This run uses the ASAP7 PDK with modified .lib files. The gates' delay, capacitance and power values were changed, so the results differ from those of the original ASAP7. The other PDK files (.lef, .gds, wire RC) are unchanged.

<file path="src/rtl/instr_fetch_stage.sv">
// -----------------------------------------------------------------------------
// instr_fetch_stage
//
// Instruction-fetch stage. It owns the program counter, issues in-order
// requests to instruction memory and keeps up to two returned instructions in
// a small prefetch buffer that feeds the IF/ID register directly. A branch
// redirect flushes the buffer and drops the responses of every request that
// was already in flight.
//
// Ports
//   clk_i          clock, all state updates on the rising edge
//   reset_i        synchronous, active-low reset
//   imem_req_o     fetch request valid
//   imem_addr_o    fetch address (word aligned)
//   imem_gnt_i     request accepted this cycle (only meaningful with req)
//   imem_rvalid_i  response valid, responses return in request order
//   imem_rdata_i   response instruction
//   redirect_i     branch/jump taken: flush and refetch
//   redirect_pc_i  new fetch address, bits [1:0] ignored
//   stall_i        IF/ID register cannot accept this cycle
//   instr_valid_o  buffer head valid
//   instr_o        buffer head instruction (0 when empty)
//   instr_pc_o     PC of buffer head (0 when empty)
// -----------------------------------------------------------------------------
module instr_fetch_stage #(
   parameter int unsigned       ADDR_W   = 32,
   parameter int unsigned       DATA_W   = 32,
   parameter logic [ADDR_W-1:0] RESET_PC = '0
) (
   input  logic              clk_i,
   input  logic              reset_i,
   output logic              imem_req_o,
   output logic [ADDR_W-1:0] imem_addr_o,
   input  logic              imem_gnt_i,
   input  logic              imem_rvalid_i,
   input  logic [DATA_W-1:0] imem_rdata_i,
   input  logic              redirect_i,
   input  logic [ADDR_W-1:0] redirect_pc_i,
   input  logic              stall_i,
   output logic              instr_valid_o,
   output logic [DATA_W-1:0] instr_o,
   output logic [ADDR_W-1:0] instr_pc_o
);

   localparam logic [ADDR_W-1:0] PC_STEP = ADDR_W'(4);

   typedef struct packed {
      logic [ADDR_W-1:0] pc;
      logic [DATA_W-1:0] instr;
   } entry_t;

   // Control state
   logic [ADDR_W-1:0] r_fetch_pc;     // address of the next request
   logic [ADDR_W-1:0] r_resp_pc;      // PC belonging to the next kept response
   logic [1:0]        r_outstanding;  // granted, response not yet seen
   logic [1:0]        r_discard;      // stale responses still to be dropped
   logic [1:0]        r_count;        // prefetch buffer occupancy

   // Prefetch buffer, slot 0 is the head
   entry_t            r_fifo [2];

   logic              w_pop;
   logic              w_rsp;
   logic              w_push;
   logic              w_req;
   logic              w_grant;
   logic [2:0]        w_inflight;
   logic [1:0]        w_out_after_rsp;
   logic [ADDR_W-1:0] w_redirect_pc;
   entry_t            w_new_entry;

   assign w_pop = instr_valid_o & ~stall_i;

   // A response with nothing outstanding belongs to a request abandoned by a
   // reset, so it is ignored entirely.
   assign w_rsp = imem_rvalid_i & (r_outstanding != 2'd0);

   // Kept responses only: stale ones are counted off by r_discard, and the
   // buffer is being flushed in a redirect cycle anyway.
   assign w_push = reset_i & ~redirect_i & w_rsp & (r_discard == 2'd0);

   // Credit rule: every granted request must have a buffer slot waiting for
   // it, counting the slot freed by this cycle's pop. This is what keeps the
   // two-entry buffer from ever overflowing.
   assign w_inflight = {1'b0, r_outstanding} + {1'b0, r_count} - {2'b00, w_pop};
   assign w_req      = reset_i & ~redirect_i & (w_inflight < 3'd2);
   assign w_grant    = w_req & imem_gnt_i;

   assign w_out_after_rsp = r_outstanding - {1'b0, w_rsp};
   assign w_redirect_pc   = redirect_pc_i & ~ADDR_W'(3);
   assign w_new_entry     = '{pc: r_resp_pc, instr: imem_rdata_i};

   // NOTE: sequential state uses non-blocking assignments so every register
   // samples the pre-edge values of the others.
   always_ff @(posedge clk_i) begin
      if (!reset_i) begin
         r_fetch_pc    <= RESET_PC;
         r_resp_pc     <= RESET_PC;
         r_outstanding <= 2'd0;
         r_discard     <= 2'd0;
         r_count       <= 2'd0;
      end else if (redirect_i) begin
         // Everything still in flight after this cycle's response is stale;
         // this overwrites any discard already in progress.
         r_fetch_pc    <= w_redirect_pc;
         r_resp_pc     <= w_redirect_pc;
         r_outstanding <= w_out_after_rsp;
         r_discard     <= w_out_after_rsp;
         r_count       <= 2'd0;
      end else begin
         if (w_grant) begin
            r_fetch_pc <= r_fetch_pc + PC_STEP;
         end
         r_outstanding <= w_out_after_rsp + {1'b0, w_grant};
         if (w_rsp && (r_discard != 2'd0)) begin
            r_discard <= r_discard - 2'd1;
         end
         if (w_push) begin
            r_resp_pc <= r_resp_pc + PC_STEP;
         end
         r_count <= r_count + {1'b0, w_push} - {1'b0, w_pop};
      end
   end

   // NOTE: the buffer payload has no reset; r_count alone decides whether a
   // slot is meaningful, and the outputs are forced to 0 when it is empty.
   always_ff @(posedge clk_i) begin
      if (w_pop) begin
         r_fifo[0] <= r_fifo[1];
      end
      // Write slot is the occupancy after the pop; a push with a pop at
      // count=1 lands in the head and overrides the shift above.
      if (w_push) begin
         if ((r_count == 2'd0) || ((r_count == 2'd1) && w_pop)) begin
            r_fifo[0] <= w_new_entry;
         end else begin
            r_fifo[1] <= w_new_entry;
         end
      end
   end

   assign imem_req_o    = w_req;
   assign imem_addr_o   = r_fetch_pc;
   assign instr_valid_o = reset_i & (r_count != 2'd0);
   assign instr_o       = instr_valid_o ? r_fifo[0].instr : '0;
   assign instr_pc_o    = instr_valid_o ? r_fifo[0].pc    : '0;

endmodule
</file>
<file path="config.mk">
export PLATFORM = asap7
export DESIGN_NAME = instr_fetch_stage
export DESIGN_NICKNAME = d
export VERILOG_FILES = /design/src/rtl/instr_fetch_stage.sv
export SDC_FILE = /design/constraint.sdc
export NUM_CORES = 1
export LEC_CHECK = 0
export BC_NLDM_LIB_FILES = /design/modified/asap7sc7p5t_AO_RVT_FF_nldm_211120.lib /design/modified/asap7sc7p5t_INVBUF_RVT_FF_nldm_220122.lib /design/modified/asap7sc7p5t_OA_RVT_FF_nldm_211120.lib /design/modified/asap7sc7p5t_SIMPLE_RVT_FF_nldm_211120.lib /design/modified/asap7sc7p5t_SEQ_RVT_FF_nldm_220123.lib
export BUFFER_PORTS_ARGS = -buffer_cell BUFx2_ASAP7_75t_R
export CORE_ASPECT_RATIO = 1.25
export CORE_MARGIN = 2
export CORE_UTILIZATION = 45
export CORNER = BC
export DETAILED_ROUTE_END_ITERATION = 12
export GPL_ROUTABILITY_DRIVEN = 0
export PLACE_DENSITY_LB_ADDON = 0.05
export SETUP_SLACK_MARGIN = 15.0
export SLEW_MARGIN = 20
export SYNTH_ARGS = -nofsm -noshare
export SYNTH_HDL_FRONTEND = slang
export SYNTH_SLANG_ARGS = --single-unit
export TNS_END_PERCENT = 50
</file>
<file path="constraint.sdc">
# times in ps, capacitances in fF
create_clock -name clk_i -period 390 [get_ports clk_i]
set_clock_uncertainty 10 [all_clocks]
set_input_delay 117 -clock clk_i [delete_from_list [all_inputs] [get_ports clk_i]]
set_output_delay 117 -clock clk_i [all_outputs]
set_load 1 [all_outputs]
</file>
<file path="asap7_excerpts/config.mk">
# Some lines of asap7/config.mk
# A value set with ?= is a default, which the design's own settings replace.
export DONT_USE_CELLS          = *x1p*_ASAP7* *xp*_ASAP7*
export DONT_USE_CELLS          += SDF* ICG*
export PLACE_DENSITY ?= 0.60
export MIN_ROUTING_LAYER       ?= M2
export MIN_CLK_ROUTING_LAYER   ?= M4
export MAX_ROUTING_LAYER       ?= M7
</file>
<file path="asap7_excerpts/tech.lef">
# Some lines of asap7/lef/asap7_tech_1x_201209.lef
LAYER M2
  TYPE ROUTING ;
  DIRECTION HORIZONTAL ;
  WIDTH 0.018 ;
  PITCH 0.045 0.036 ;
END M2
LAYER M3
  TYPE ROUTING ;
  DIRECTION VERTICAL ;
  PITCH 0.036 ;
  WIDTH 0.018 ;
END M3
LAYER M4
  TYPE ROUTING ;
  DIRECTION HORIZONTAL ;
  PITCH 0.048 ;
  WIDTH 0.024 ;
END M4
LAYER M5
  TYPE ROUTING ;
  DIRECTION VERTICAL ;
  PITCH 0.048 ;
  WIDTH 0.024 ;
END M5
LAYER M6
  TYPE ROUTING ;
  DIRECTION HORIZONTAL ;
  PITCH 0.064 ;
  WIDTH 0.032 ;
END M6
LAYER M7
  TYPE ROUTING ;
  DIRECTION VERTICAL ;
  PITCH 0.064 ;
  WIDTH 0.032 ;
  TYPE ROUTING ;
  DIRECTION VERTICAL ;
END M7
# Some lines of asap7/lef/asap7sc7p5t_28_R_1x_220121a.lef
SITE asap7sc7p5t
  CLASS CORE ;
  SIZE 0.054 BY 0.270 ;
END asap7sc7p5t
</file>
<file path="asap7_excerpts/setRC.tcl">
# Some lines of asap7/setRC.tcl
# kohm/um and fF/um, for estimates until the routed wires are extracted.
set_layer_rc -layer M2 -resistance 4.62311E-02 -capacitance 1.84542E-01
set_layer_rc -layer M3 -resistance 3.63251E-02 -capacitance 1.53955E-01
set_layer_rc -layer M4 -resistance 2.03083E-02 -capacitance 1.89434E-01
set_layer_rc -layer M5 -resistance 1.93005E-02 -capacitance 1.71593E-01
set_layer_rc -layer M6 -resistance 1.18619E-02 -capacitance 1.76146E-01
set_layer_rc -layer M7 -resistance 1.25311E-02 -capacitance 1.47030E-01
set_wire_rc -signal -resistance 3.23151E-02 -capacitance 1.73323E-01
set_wire_rc -clock -resistance 5.13971E-02 -capacitance 1.44549E-01
</file>
<file path="asap7_excerpts/modified/cells.lib">
/* modified .lib (not the original values) */
/* An excerpt, not the whole library; the values are the modified ones that the flow read. Cells:
   for some kinds of gate, the type with the most total area after synthesis of run 1. It also
   covers part of the worst setup path after synthesis of run 1. Delay tables are given for some
   arcs of that path, cut to the rows and columns near its slews and loads. The other tables are
   samples, cut to their first index points. All files have the units and conditions of the first.
   Everything else is left out. */
/* /design/modified/asap7sc7p5t_AO_RVT_FF_nldm_211120.lib (modified) */
library (asap7sc7p5t_AO_RVT_FF_nldm_211120) {
  delay_model : table_lookup;
  capacitive_load_unit (1,ff);
  leakage_power_unit : "1pW";
  time_unit : "1ps";
  voltage_unit : "1V";
  nom_voltage : 0.77;
  lu_table_template (delay_template_7x7_x1) {
    variable_1 : input_net_transition;
    variable_2 : total_output_net_capacitance;
  }
  power_lut_template (power_template_7x7_x1) {
    variable_1 : input_transition_time;
    variable_2 : total_output_net_capacitance;
  }
  cell (AO21x1_ASAP7_75t_R) {
    area : 0.08748;
    leakage_power () {
      value : 92.6771;
    }
    pin (Y) {
      direction : output;
      function : "(A1 * A2) + (B)";
      max_capacitance : 46.08;
      timing () {
        related_pin : "A1";
        timing_sense : positive_unate;
        timing_type : combinational;
        cell_fall (delay_template_7x7_x1) {
          index_1 ("20, 40");
          index_2 ("1.44, 2.88, 5.76");
          values ( \
            "18.7438, 22.1593, 28.4002", \
            "22.576, 26.0895, 32.4308" \
          );
        }
      }
      internal_power () {
        related_pin : "B";
        when : "(!A1 * !A2)";
        rise_power (power_template_7x7_x1) {
          index_1 ("5, 10, 20");
          index_2 ("0.72, 1.44, 2.88");
          values ( \
            "0.103387, 0.108251, 0.112469", \
            "0.0984231, 0.102425, 0.106791", \
            "0.0955164, 0.0991443, 0.103755" \
          );
        }
      }
    }
    pin (A1) {
      direction : input;
      capacitance : 0.496006;
    }
    pin (A2) {
      direction : input;
      capacitance : 0.507338;
    }
    pin (B) {
      direction : input;
      capacitance : 0.50757;
    }
  }
}
/* /design/modified/asap7sc7p5t_INVBUF_RVT_FF_nldm_220122.lib (modified) */
library (asap7sc7p5t_INVBUF_RVT_FF_nldm_211120) {
  lu_table_template (delay_template_7x7_x1) {
    variable_1 : input_net_transition;
    variable_2 : total_output_net_capacitance;
  }
  cell (BUFx2_ASAP7_75t_R) {
    area : 0.0729;
    leakage_power () {
      value : 90.4577;
    }
    pin (Y) {
      direction : output;
      function : "A";
      max_capacitance : 92.16;
      timing () {
        related_pin : "A";
        timing_sense : positive_unate;
        timing_type : combinational;
        cell_rise (delay_template_7x7_x1) {
          index_1 ("5, 10, 20");
          index_2 ("2.88, 5.76, 11.52");
          values ( \
            "14.54, 18.477, 25.9266", \
            "16.0146, 19.9541, 27.4023", \
            "18.6242, 22.5537, 30.0009" \
          );
        }
      }
    }
    pin (A) {
      direction : input;
      capacitance : 0.450093;
    }
  }
  cell (INVx1_ASAP7_75t_R) {
    area : 0.04374;
    leakage_power () {
      value : 38.8133;
    }
    pin (Y) {
      direction : output;
      function : "!A";
      max_capacitance : 46.08;
      timing () {
        related_pin : "A";
        timing_sense : negative_unate;
        timing_type : combinational;
        cell_fall (delay_template_7x7_x1) {
          index_1 ("10, 20");
          index_2 ("5.76, 11.52");
          values ( \
            "23.7265, 41.2575", \
            "28.0489, 45.4547" \
          );
        }
      }
    }
    pin (A) {
      direction : input;
      capacitance : 0.587996;
    }
  }
}
/* /design/modified/asap7sc7p5t_OA_RVT_FF_nldm_211120.lib (modified) */
library (asap7sc7p5t_OA_RVT_FF_nldm_211120) {
  lu_table_template (delay_template_7x7_x1) {
    variable_1 : input_net_transition;
    variable_2 : total_output_net_capacitance;
  }
  cell (OA21x2_ASAP7_75t_R) {
    area : 0.10206;
    leakage_power () {
      value : 88.7947;
    }
    pin (Y) {
      direction : output;
      function : "(A1 * B) + (A2 * B)";
      max_capacitance : 92.16;
      timing () {
        related_pin : "A1";
        timing_sense : positive_unate;
        timing_type : combinational;
        cell_rise (delay_template_7x7_x1) {
          index_1 ("5, 10, 20");
          index_2 ("1.44, 2.88, 5.76");
          values ( \
            "13.0975, 15.2166, 18.8466", \
            "14.3213, 16.441, 20.0681", \
            "16.6677, 18.7656, 22.3853" \
          );
        }
      }
    }
    pin (A1) {
      direction : input;
      capacitance : 0.439033;
    }
    pin (A2) {
      direction : input;
      capacitance : 0.460428;
    }
    pin (B) {
      direction : input;
      capacitance : 0.451788;
    }
  }
}
/* /design/modified/asap7sc7p5t_SIMPLE_RVT_FF_nldm_211120.lib (modified) */
library (asap7sc7p5t_SIMPLE_RVT_FF_nldm_250407) {
  lu_table_template (delay_template_7x7) {
    variable_1 : input_net_transition;
    variable_2 : total_output_net_capacitance;
  }
  power_lut_template (power_template_7x7) {
    variable_1 : input_transition_time;
    variable_2 : total_output_net_capacitance;
  }
  cell (AND2x2_ASAP7_75t_R) {
    area : 0.08748;
    cell_leakage_power : 65.8004;
    leakage_power () {
      value : 65.8004;
    }
    pin (Y) {
      direction : output;
      function : "(A * B)";
      max_capacitance : 92.16;
      timing () {
        related_pin : "B";
        timing_sense : positive_unate;
        timing_type : combinational;
        cell_fall (delay_template_7x7) {
          index_1 ("10, 20");
          index_2 ("1.44, 2.88");
          values ( \
            "22.2672, 25.4753", \
            "26.8405, 30.0267" \
          );
        }
      }
    }
    pin (A) {
      direction : input;
      capacitance : 0.497664;
    }
    pin (B) {
      direction : input;
      capacitance : 0.50777;
    }
  }
  cell (NAND2x1_ASAP7_75t_R) {
    area : 0.08748;
    cell_leakage_power : 64.9903;
    leakage_power () {
      value : 64.9903;
    }
    pin (Y) {
      direction : output;
      function : "(!A) + (!B)";
      max_capacitance : 46.08;
      timing () {
        related_pin : "A";
        timing_sense : negative_unate;
        timing_type : combinational;
        cell_rise (delay_template_7x7) {
          index_1 ("5, 10");
          index_2 ("0.72, 1.44");
          values ( \
            "10.0039, 12.5868", \
            "12.1182, 14.7166" \
          );
        }
      }
      internal_power () {
        related_pin : "B";
        rise_power (power_template_7x7) {
          index_1 ("5, 10, 20");
          index_2 ("0.72, 1.44, 2.88");
          values ( \
            "0.170935, 0.186887, 0.201483", \
            "0.155903, 0.169743, 0.185841", \
            "0.150588, 0.158868, 0.169976" \
          );
        }
      }
    }
    pin (A) {
      direction : input;
      capacitance : 0.776866;
    }
    pin (B) {
      direction : input;
      capacitance : 0.777996;
    }
  }
  cell (NOR2x1_ASAP7_75t_R) {
    area : 0.08748;
    cell_leakage_power : 59.6348;
    leakage_power () {
      value : 59.6348;
    }
    pin (Y) {
      direction : output;
      function : "(!A * !B)";
      max_capacitance : 46.08;
      timing () {
        related_pin : "A";
        timing_sense : negative_unate;
        timing_type : combinational;
        cell_rise (delay_template_7x7) {
          index_1 ("5, 10, 20");
          index_2 ("0.72, 1.44, 2.88");
          values ( \
            "8.51189, 10.8817, 15.5169", \
            "10.0408, 12.4863, 17.1446", \
            "12.0106, 14.9263, 20.1024" \
          );
        }
      }
    }
    pin (A) {
      direction : input;
      capacitance : 0.806186;
    }
    pin (B) {
      direction : input;
      capacitance : 0.817101;
    }
  }
  cell (OR3x1_ASAP7_75t_R) {
    area : 0.08748;
    cell_leakage_power : 72.8067;
    leakage_power () {
      value : 72.8067;
    }
    pin (Y) {
      direction : output;
      function : "(A) + (B) + (C)";
      max_capacitance : 46.08;
    }
    pin (A) {
      direction : input;
      capacitance : 0.562178;
    }
    pin (B) {
      direction : input;
      capacitance : 0.527341;
    }
    pin (C) {
      direction : input;
      capacitance : 0.55579;
    }
  }
  cell (OR4x1_ASAP7_75t_R) {
    area : 0.10206;
    pin (Y) {
      direction : output;
      function : "(A) + (B) + (C) + (D)";
      max_capacitance : 46.08;
      timing () {
        related_pin : "C";
        timing_sense : positive_unate;
        timing_type : combinational;
        cell_fall (delay_template_7x7) {
          index_1 ("20, 40, 80");
          index_2 ("1.44, 2.88, 5.76");
          values ( \
            "45.1946, 52.1654, 63.8944", \
            "49.7582, 56.8163, 68.6701", \
            "56.7478, 64.0346, 76.1327" \
          );
        }
      }
    }
    pin (A) {
      direction : input;
      capacitance : 0.56496;
    }
    pin (B) {
      direction : input;
      capacitance : 0.527735;
    }
    pin (C) {
      direction : input;
      capacitance : 0.526607;
    }
    pin (D) {
      direction : input;
      capacitance : 0.542181;
    }
  }
  cell (TIELOx1_ASAP7_75t_R) {
    area : 0.04374;
    cell_leakage_power : 1.14819;
    leakage_power () {
      value : 1.14819;
    }
    pin (L) {
      direction : output;
      function : "0";
    }
  }
  cell (XNOR2x2_ASAP7_75t_R) {
    area : 0.16038;
    cell_leakage_power : 233.091;
    leakage_power () {
      value : 233.091;
    }
    pin (Y) {
      direction : output;
      function : "(A * B) + (!A * !B)";
      max_capacitance : 92.16;
      timing () {
        related_pin : "A";
        timing_sense : non_unate;
        timing_type : combinational;
        cell_rise (delay_template_7x7) {
          index_1 ("5, 10, 20");
          index_2 ("1.44, 2.88, 5.76");
          values ( \
            "23.2235, 25.763, 30.3223", \
            "24.5176, 27.0631, 31.6178", \
            "26.7824, 29.3247, 33.8912" \
          );
        }
      }
    }
    pin (A) {
      direction : input;
      capacitance : 0.941549;
    }
    pin (B) {
      direction : input;
      capacitance : 0.882476;
    }
  }
}
/* /design/modified/asap7sc7p5t_SEQ_RVT_FF_nldm_220123.lib (modified) */
library (asap7sc7p5t_SEQ_RVT_FF_nldm_220123) {
  lu_table_template (delay_template_7x7) {
    variable_1 : input_net_transition;
    variable_2 : total_output_net_capacitance;
  }
  power_lut_template (passive_power_template_7x1) {
    variable_1 : input_transition_time;
  }
  cell (DFFHQNx1_ASAP7_75t_R) {
    area : 0.2916;
    leakage_power () {
      value : 131.107;
    }
    pin (QN) {
      direction : output;
      function : "IQN";
      max_capacitance : 46.08;
      timing () {
        related_pin : "CLK";
        timing_sense : non_unate;
        timing_type : rising_edge;
        cell_rise (delay_template_7x7) {
          index_1 ("5, 10");
          index_2 ("0.72, 1.44, 2.88");
          values ( \
            "41.181, 45.2452, 51.8901", \
            "43.0999, 47.1155, 53.7681" \
          );
        }
      }
    }
    pin (CLK) {
      direction : input;
      capacitance : 0.349747;
      internal_power () {
        when : "(!D * !QN)";
        fall_power (passive_power_template_7x1) {
          index_1 ("5, 10");
          values ( \
            "0.729938, 0.724046" \
          );
        }
      }
    }
    pin (D) {
      direction : input;
      capacitance : 0.416305;
    }
    ff (IQN,IQNN) {
      clocked_on : "CLK";
      next_state : "!D";
    }
  }
}
</file>
The following results are with the modified .lib, not the original.
* The excerpt's cells in the synthesized netlist of run 1 *
instances and area
  cell type         count  area (µm²)
  DFFHQNx1          190    55.404
  AO21x1            126    11.022
  NAND2x1           108    9.448
  OA21x2            81     8.267
  BUFx2             96     6.998
  NOR2x1            78     6.823
  INVx1             142    6.211
  AND2x2            62     5.424
  OR3x1             28     2.449
  OR4x1             19     1.939
  XNOR2x2           5      0.802
  TIELOx1           1      0.044
  other types (15)  219    25.107
  all cells         1155   139.939

* Cell delays on the worst setup path before layout of run 1 *
No wires, ideal clock.

start of the path
  kind = input port to output port
  input arrival = 117.0 ps

arc by arc
  cell type  timing arc  edge in and out  input transition (ps)  fanout  output load (fF)  cell delay (ps)  output arrival (ps)
  BUFx2      A->Y        rise->rise       0.0                    10      4.97              15.9             132.9
  INVx1      A->Y        rise->fall       17.0                   9       6.82              30.0             162.9
  OR4x1      C->Y        fall->fall       47.0                   4       2.54              56.4             219.3
  AO21x1     A1->Y       fall->fall       29.2                   6       3.52              25.4             244.7
  BUFx2      A->Y        fall->fall       18.5                   10      5.29              22.2             266.8
  AND2x2     B->Y        fall->fall       15.7                   1       1.00              23.9             290.7

at the end point
  arrival = 290.7 ps
  required time = 263.0 ps
  path slack = -27.7 ps

The following results are with the modified .lib, not the original.
==> results of run 1 <==
## layout by cell type (no fill, tap or decap), drive strengths merged
cell    netlist  routed
AO33          1       1
AND4          7       7
XNOR2         5       5
OAI21         9       9
AND2         62      62
BUF          96     226
AO221         5       5
NAND3         1       1
AND3         27      27
AO32         32      32
OA21         81      81
INV         142     146
OR4          19      19
AOI21        17      17
AO22         11      11
NAND2       108     108
NOR2         78      78
AOI211        3       3
DFFHQN      190     190
OA211        70      70
OR2          11      11
AO21        126     126
TIELO         1       4
OR3          28      28
NOR3          5       5
AND5         10      10
OR5          10      10
## final cells by class
cell class / instances / area (µm²) / share of cell area, %
Tie cell: 4 / 0.175 / 0.111
Timing Repair Buffer: 199 / 15.6 / 9.89
Clock buffer: 27 / 4.78 / 3.02
Tap cell: 144 / 4.20 / 2.66
Inverter: 142 / 6.28 / 3.97
Multi-Input combinational cell: 726 / 71.4 / 45.1
Sequential cell: 190 / 55.4 / 35.0
Clock inverter: 4 / 0.233 / 0.148
## power by group through the flow
| stage | sequential (mW) | combinational, mW | clock [mW] |
|---|---|---|---|
| final | 1.04 | 0.331 | 0.569 |
| after global routing | 1.05 | 0.353 | 0.600 |
| after CTS | 1.04 | 0.333 | 0.577 |
| after detailed placement | 1.06 | 0.331 | 0 |
| after global placement | 1.06 | 0.328 | 0 |
| after floorplan | 1.05 | 0.285 | 0 |
## final timing paths
check | from | end | slack (ps)
max | reset_i | imem_req_o | 23
min | r_resp_pc[31] | r_fifo[0][127] | 39
max reg2reg | r_resp_pc[8] | r_resp_pc[30] | 49
min reg2reg | r_resp_pc[31] | r_fifo[0][127] | 39
## flip-flops by register name, indices dropped and copies added, names as in the netlist
signal         cells
r_fifo           124
r_discard          2
r_resp_pc         30
r_outstanding      2
imem_addr_o       30
r_count            2
## worst max-delay path, cell delays in order
cell and delay (ps):
BUFx2 16, INVx6 10, OR4x1 42, AO21x2 19
AND2x2 20, BUFx2 14
## kinds of logic (layout without fill, tap and decap cells)
family,after synthesis,in the layout,synth area share (%)
AND/OR/NAND/NOR,366,366,23.9
AO/OA/AOI/OAI,355,355,26.5
buffers and inverters,238,372,9.44
flip-flops,190,190,39.6
XOR/XNOR,5,5,0.573
other,1,4,0.0313
## through the flow
stage	instance area (µm²)	utilization [%]	power, mW	setup WS [ps]	hold slack (ps)
floorplan	140	-	1.33	15.9	37.9
global placement	153	50.1	1.39	2.49	38.1
detailed placement	153	50.1	1.39	2.32	39.1
CTS	158	51.8	1.95	22.8	39.3
global route	158	51.8	2.00	18.3	40.3
finish	158	51.8	1.94	23.0	39.2
## per-layer routing
layer  wire length [µm]  track usage, %  vias to the layer above
M1                    -               -                     4171
M6                    0               0                        0
M2                 1400            19.9                     5689
M3                 1610            17.1                      543
M5                   81            1.91                        2
M7                    0               0                        -
M4                  318            3.26                       75
==> flow_metrics.py, run 1 <==
metrics = {
    "place": {
        "placedCellCount": 1405,
        "io_buffer_count": 161,
        "hpwl_um": 2480,
    },
    "clock_tree": {
        "h-tree-depth": 4,
        "root_buffer": "BUFx4",
        "tritoncts": "done",
        "cts_hold_buf": 0,
        "clk_pin_slew_ps": 10,
        "numCtsBuffers": 17,
        "cts_max_path_buffers": 2,
        "tritoncts_num_sinks": 190,
        "clk_latency_ps": 56,
        "cts-resized-gates": 0,
        "cts_setup_buffers": 0,
    },
    "power_and_ir_drop": {
        "switching_share_pct": 20.9,
        "power_density_nw_per_um2": 12300,
        "leakagePower_nw": 93.9,
        "power_frac_comb_pct": 17.1,
        "pwr-share-seq_pct": 53.5,
        "clkPwrFrac_pct": 29.4,
        "ir_drop_v": 0.00467,
        "p_switching_uw": 404,
        "internal_power_mw": 1.53,
    },
    "worst_hold_path": {
        "hp-class": "flop to flop",
        "min_path_cells": 2,
    },
    "critical_path": {
        "reg2regPathDepth": 7,
        "crit_type": "primary input to output port",
        "worstSetupStartpointType": "primary input",
        "cp.required_ps": 263,
        "cp_max_fo": 6,
        "arrival_ps": 240,
        "worstSetupEndpointType": "output port",
    },
    "floorplan": {
        "rows": 72,
        "dieArea_um2": 469,
        "die_x_um": 19.8,
        "die_height_um": 23.7,
        "io_pins": 168,
        "start_util_pct": 45.8,
        "coreArea_um2": 305,
    },
    "yosys": {
        "synth_common_cells": "DFFHQNx1 (190), INVx1 (142), AO21x1 (126), NAND2x1 (108), BUFx2 (96)",
        "synthFlopType": "DFFHQNx1",
        "yosysSeqAreaShare_pct": 39.6,
        "async_reset_ff_share_pct": 0,
        "yosys.area.top_type": "DFFHQNx1",
        "syn_inst": 1155,
        "avgSynthCellArea_um2": 0.121,
        "synth_seq_cells": 190,
        "synth.cell_area_um2": 140,
        "synth_area_leaders": "DFFHQNx1 (40%), AO21x1 (7.9%), NAND2x1 (6.8%)",
        "yosysMostFrequentCell": "DFFHQNx1",
        "synth_cell_types": 27,
        "yosysTopAreaCellShare_pct": 39.6,
        "synth_warnings": 1,
    },
    "routing": {
        "via_per_inst": 7.30,
        "wl_um": 3410,
        "wire_per_inst_um": 2.37,
        "first_iter_violations": 227,
        "drc": 0,
        "antenna_left": 0,
        "num_vias": 10480,
        "drt_pass1_iterations": 3,
    },
    "sta": {
        "hold_viol_final": 0,
        "finalSetupViolations": 0,
        "slew_headroom_pct": 50.4,
        "worstMarginPinSlew_ps": 159,
        "min_period_ps": 367,
        "maxClockFrequency_mhz": 2720,
        "rsz0062_at_grt": "false",
        "tns_ps": 0,
        "period_share_pct": 94.1,
        "slew_violations": 0,
    },
    "finish": {
        "area_growth_pct": 13.0,
        "drive_above_1_share_pct": 36.0,
        "num_antenna_cells": 0,
        "layout.nets": 1350,
        "final.fill_count": 1708,
        "fin_cells": 1436,
    },
    "global_routing": {
        "grt_pass1_wl_um": 5220,
        "grt.total_usage_pct": 8.67,
        "grt_max_degree": 71,
        "first_global_vias": 9426,
        "overflow": 0,
    },
    "status": {
        "status": "finished clean",
    },
    "job": {
        "maxCapViolations": 0,
    },
}
Power figures use the tool's default switching activity.
==> run 2, diff against run 1 <==
Settings changed: SKIP_LAST_GASP set to 1.
Clock period 390 ps to 470 ps, I/O delays scaled along.
The following results are with the modified .lib, not the original.
==> run 2 against run 1 <==
  * Largest cell class unchanged
  * Hold slack got worse by 0.89 ps
  * Core utilization barely moved
  * Critical path type unchanged
  * Global-route usage fell by 0.28 points
  * Sequential power fell by 17%
==> flow_metrics.py, run 2 (same netlist as run 1, synthesis figures left out) <==
metrics = {
    "finish": {
        "final.fill_count": 1654,
        "num_antenna_cells": 0,
        "final_cell_mix": "DFFHQNx1 (190), BUFx2 (161), INVx1 (141)",
        "area_growth_pct": 13.0,
        "layout_commonest_cell": "DFFHQNx1",
        "final_cell_area_um2": 158,
        "largest_reg_flops": 124,
        "layout.nets": 1334,
        "regArea_um2": 55.4,
        "multi_input_area_um2": 71.4,
        "fin_cells": 1421,
        "regMostFlops": "r_fifo",
        "postLayoutCoreUtil_pct": 51.7,
        "drive_above_1_share_pct": 35.2,
    },
    "place": {
        "io_buffer_count": 161,
        "hpwl_um": 2380,
        "placed_cell_area_um2": 152,
        "placedCellCount": 1389,
    },
    "worst_hold_path": {
        "min_path_cells": 2,
        "hp-class": "flop to flop",
        "hp-start": "r_resp_pc[31]",
        "min_to": "r_fifo[0][127]",
    },
    "critical_path": {
        "arrival_ps": 287,
        "worstSetupStartpointType": "primary input",
        "reg2reg_to": "r_resp_pc[30]",
        "rrSetupSlack_ps": 94,
        "r2r_start": "r_resp_pc[2]",
        "worstSetupEndpointType": "output port",
        "reg2regPathDepth": 7,
        "cp.required_ps": 319,
        "crit_type": "primary input to output port",
        "cp_max_fo": 41,
    },
    "clock_tree": {
        "tritoncts": "done",
        "clk_pin_slew_ps": 11,
        "h-tree-depth": 4,
        "numCtsBuffers": 17,
        "clk_latency_ps": 57,
        "cts_hold_buf": 0,
        "tritoncts_num_sinks": 190,
        "cts-resized-gates": 0,
        "root_buffer": "BUFx4",
        "cts_setup_buffers": 0,
        "cts_max_path_buffers": 2,
    },
    "sta": {
        "finalSetupViolations": 0,
        "min_period_ps": 438,
        "rsz0062_at_grt": "false",
        "tns_ps": 0,
        "period_share_pct": 93.3,
        "maxClockFrequency_mhz": 2280,
        "hold_viol_final": 0,
        "slew_violations": 0,
        "slew_headroom_pct": 57.9,
        "worstMarginPinSlew_ps": 135,
    },
    "job": {
        "maxCapViolations": 0,
    },
    "power_and_ir_drop": {
        "leakagePower_nw": 93.4,
        "power_density_nw_per_um2": 10900,
        "ir_drop_v": 0.00470,
    },
    "global_routing": {
        "grt_max_degree": 70,
        "first_global_vias": 9458,
        "grt_pass1_wl_um": 5110,
        "overflow": 0,
        "grt.total_usage_pct": 8.39,
    },
    "floorplan": {
        "start_util_pct": 45.8,
        "die_x_um": 19.8,
        "die_height_um": 23.7,
        "io_pins": 168,
        "rows": 72,
        "dieArea_um2": 469,
        "coreArea_um2": 305,
    },
    "routing": {
        "wl_um": 3330,
        "wire_per_inst_um": 2.35,
        "num_vias": 10435,
        "drt_pass1_iterations": 4,
        "first_iter_violations": 247,
        "drc": 0,
        "via_per_inst": 7.34,
        "antenna_left": 0,
    },
    "status": {
        "status": "finished clean",
    },
}
-- run 2: per-layer routing --
metal,global-route usage [%],wire (µm)
M7,0,0
M6,0,0
M5,1.86,83
M4,3.08,324
M3,16.6,1550
M2,19.3,1370
-- run 2: worst max path at each step --
| stage | start | to |
|---|---|---|
| floorplan | reset_i | imem_req_o |
| global placement | reset_i | instr_valid_o |
| detailed placement | reset_i | instr_valid_o |
| CTS | reset_i | instr_valid_o |
| global route | reset_i | instr_pc_o[16] |
| finish | reset_i | instr_pc_o[16] |
-- run 2: where the power goes --
| part | total [mW] | internal [mW] | switching, mW |
|---|---|---|---|
| Sequential | 0.861 | 0.788 | 0.0736 |
| Clock | 0.596 | 0.416 | 0.181 |
| Combinational | 0.271 | 0.178 | 0.0931 |
| Total | 1.73 | 1.38 | 0.347 |
-- run 2: cell type report --
type / count / share of cell area [%]
flip-flops and latches: 190 / 35.0
clock buffers: 26 / 3.90
well taps: 144 / 2.66
clock inverters: 6 / 0.258
tie cells: 4 / 0.111
multi-input cells: 726 / 45.1
repair buffers: 183 / 8.94
inverters: 142 / 3.94
-- run 2: stage by stage --
stage               setup slack [ps]  power (mW)  hold WS, ps
floorplan                       18.3        1.10         37.9
global placement                38.3        1.15         38.2
detailed placement              37.4        1.15         38.7
CTS                             37.1        1.74         38.8
global route                    26.2        1.78         40.6
finish                          31.6        1.73         38.3
-- run 2: worst max-delay path, stage by stage --
cell and delay, ps:
BUFx2 14, INVx2 7, BUFx3 19, AO21x2 20, BUFx6f 17, NOR2x1 18, BUFx2 17
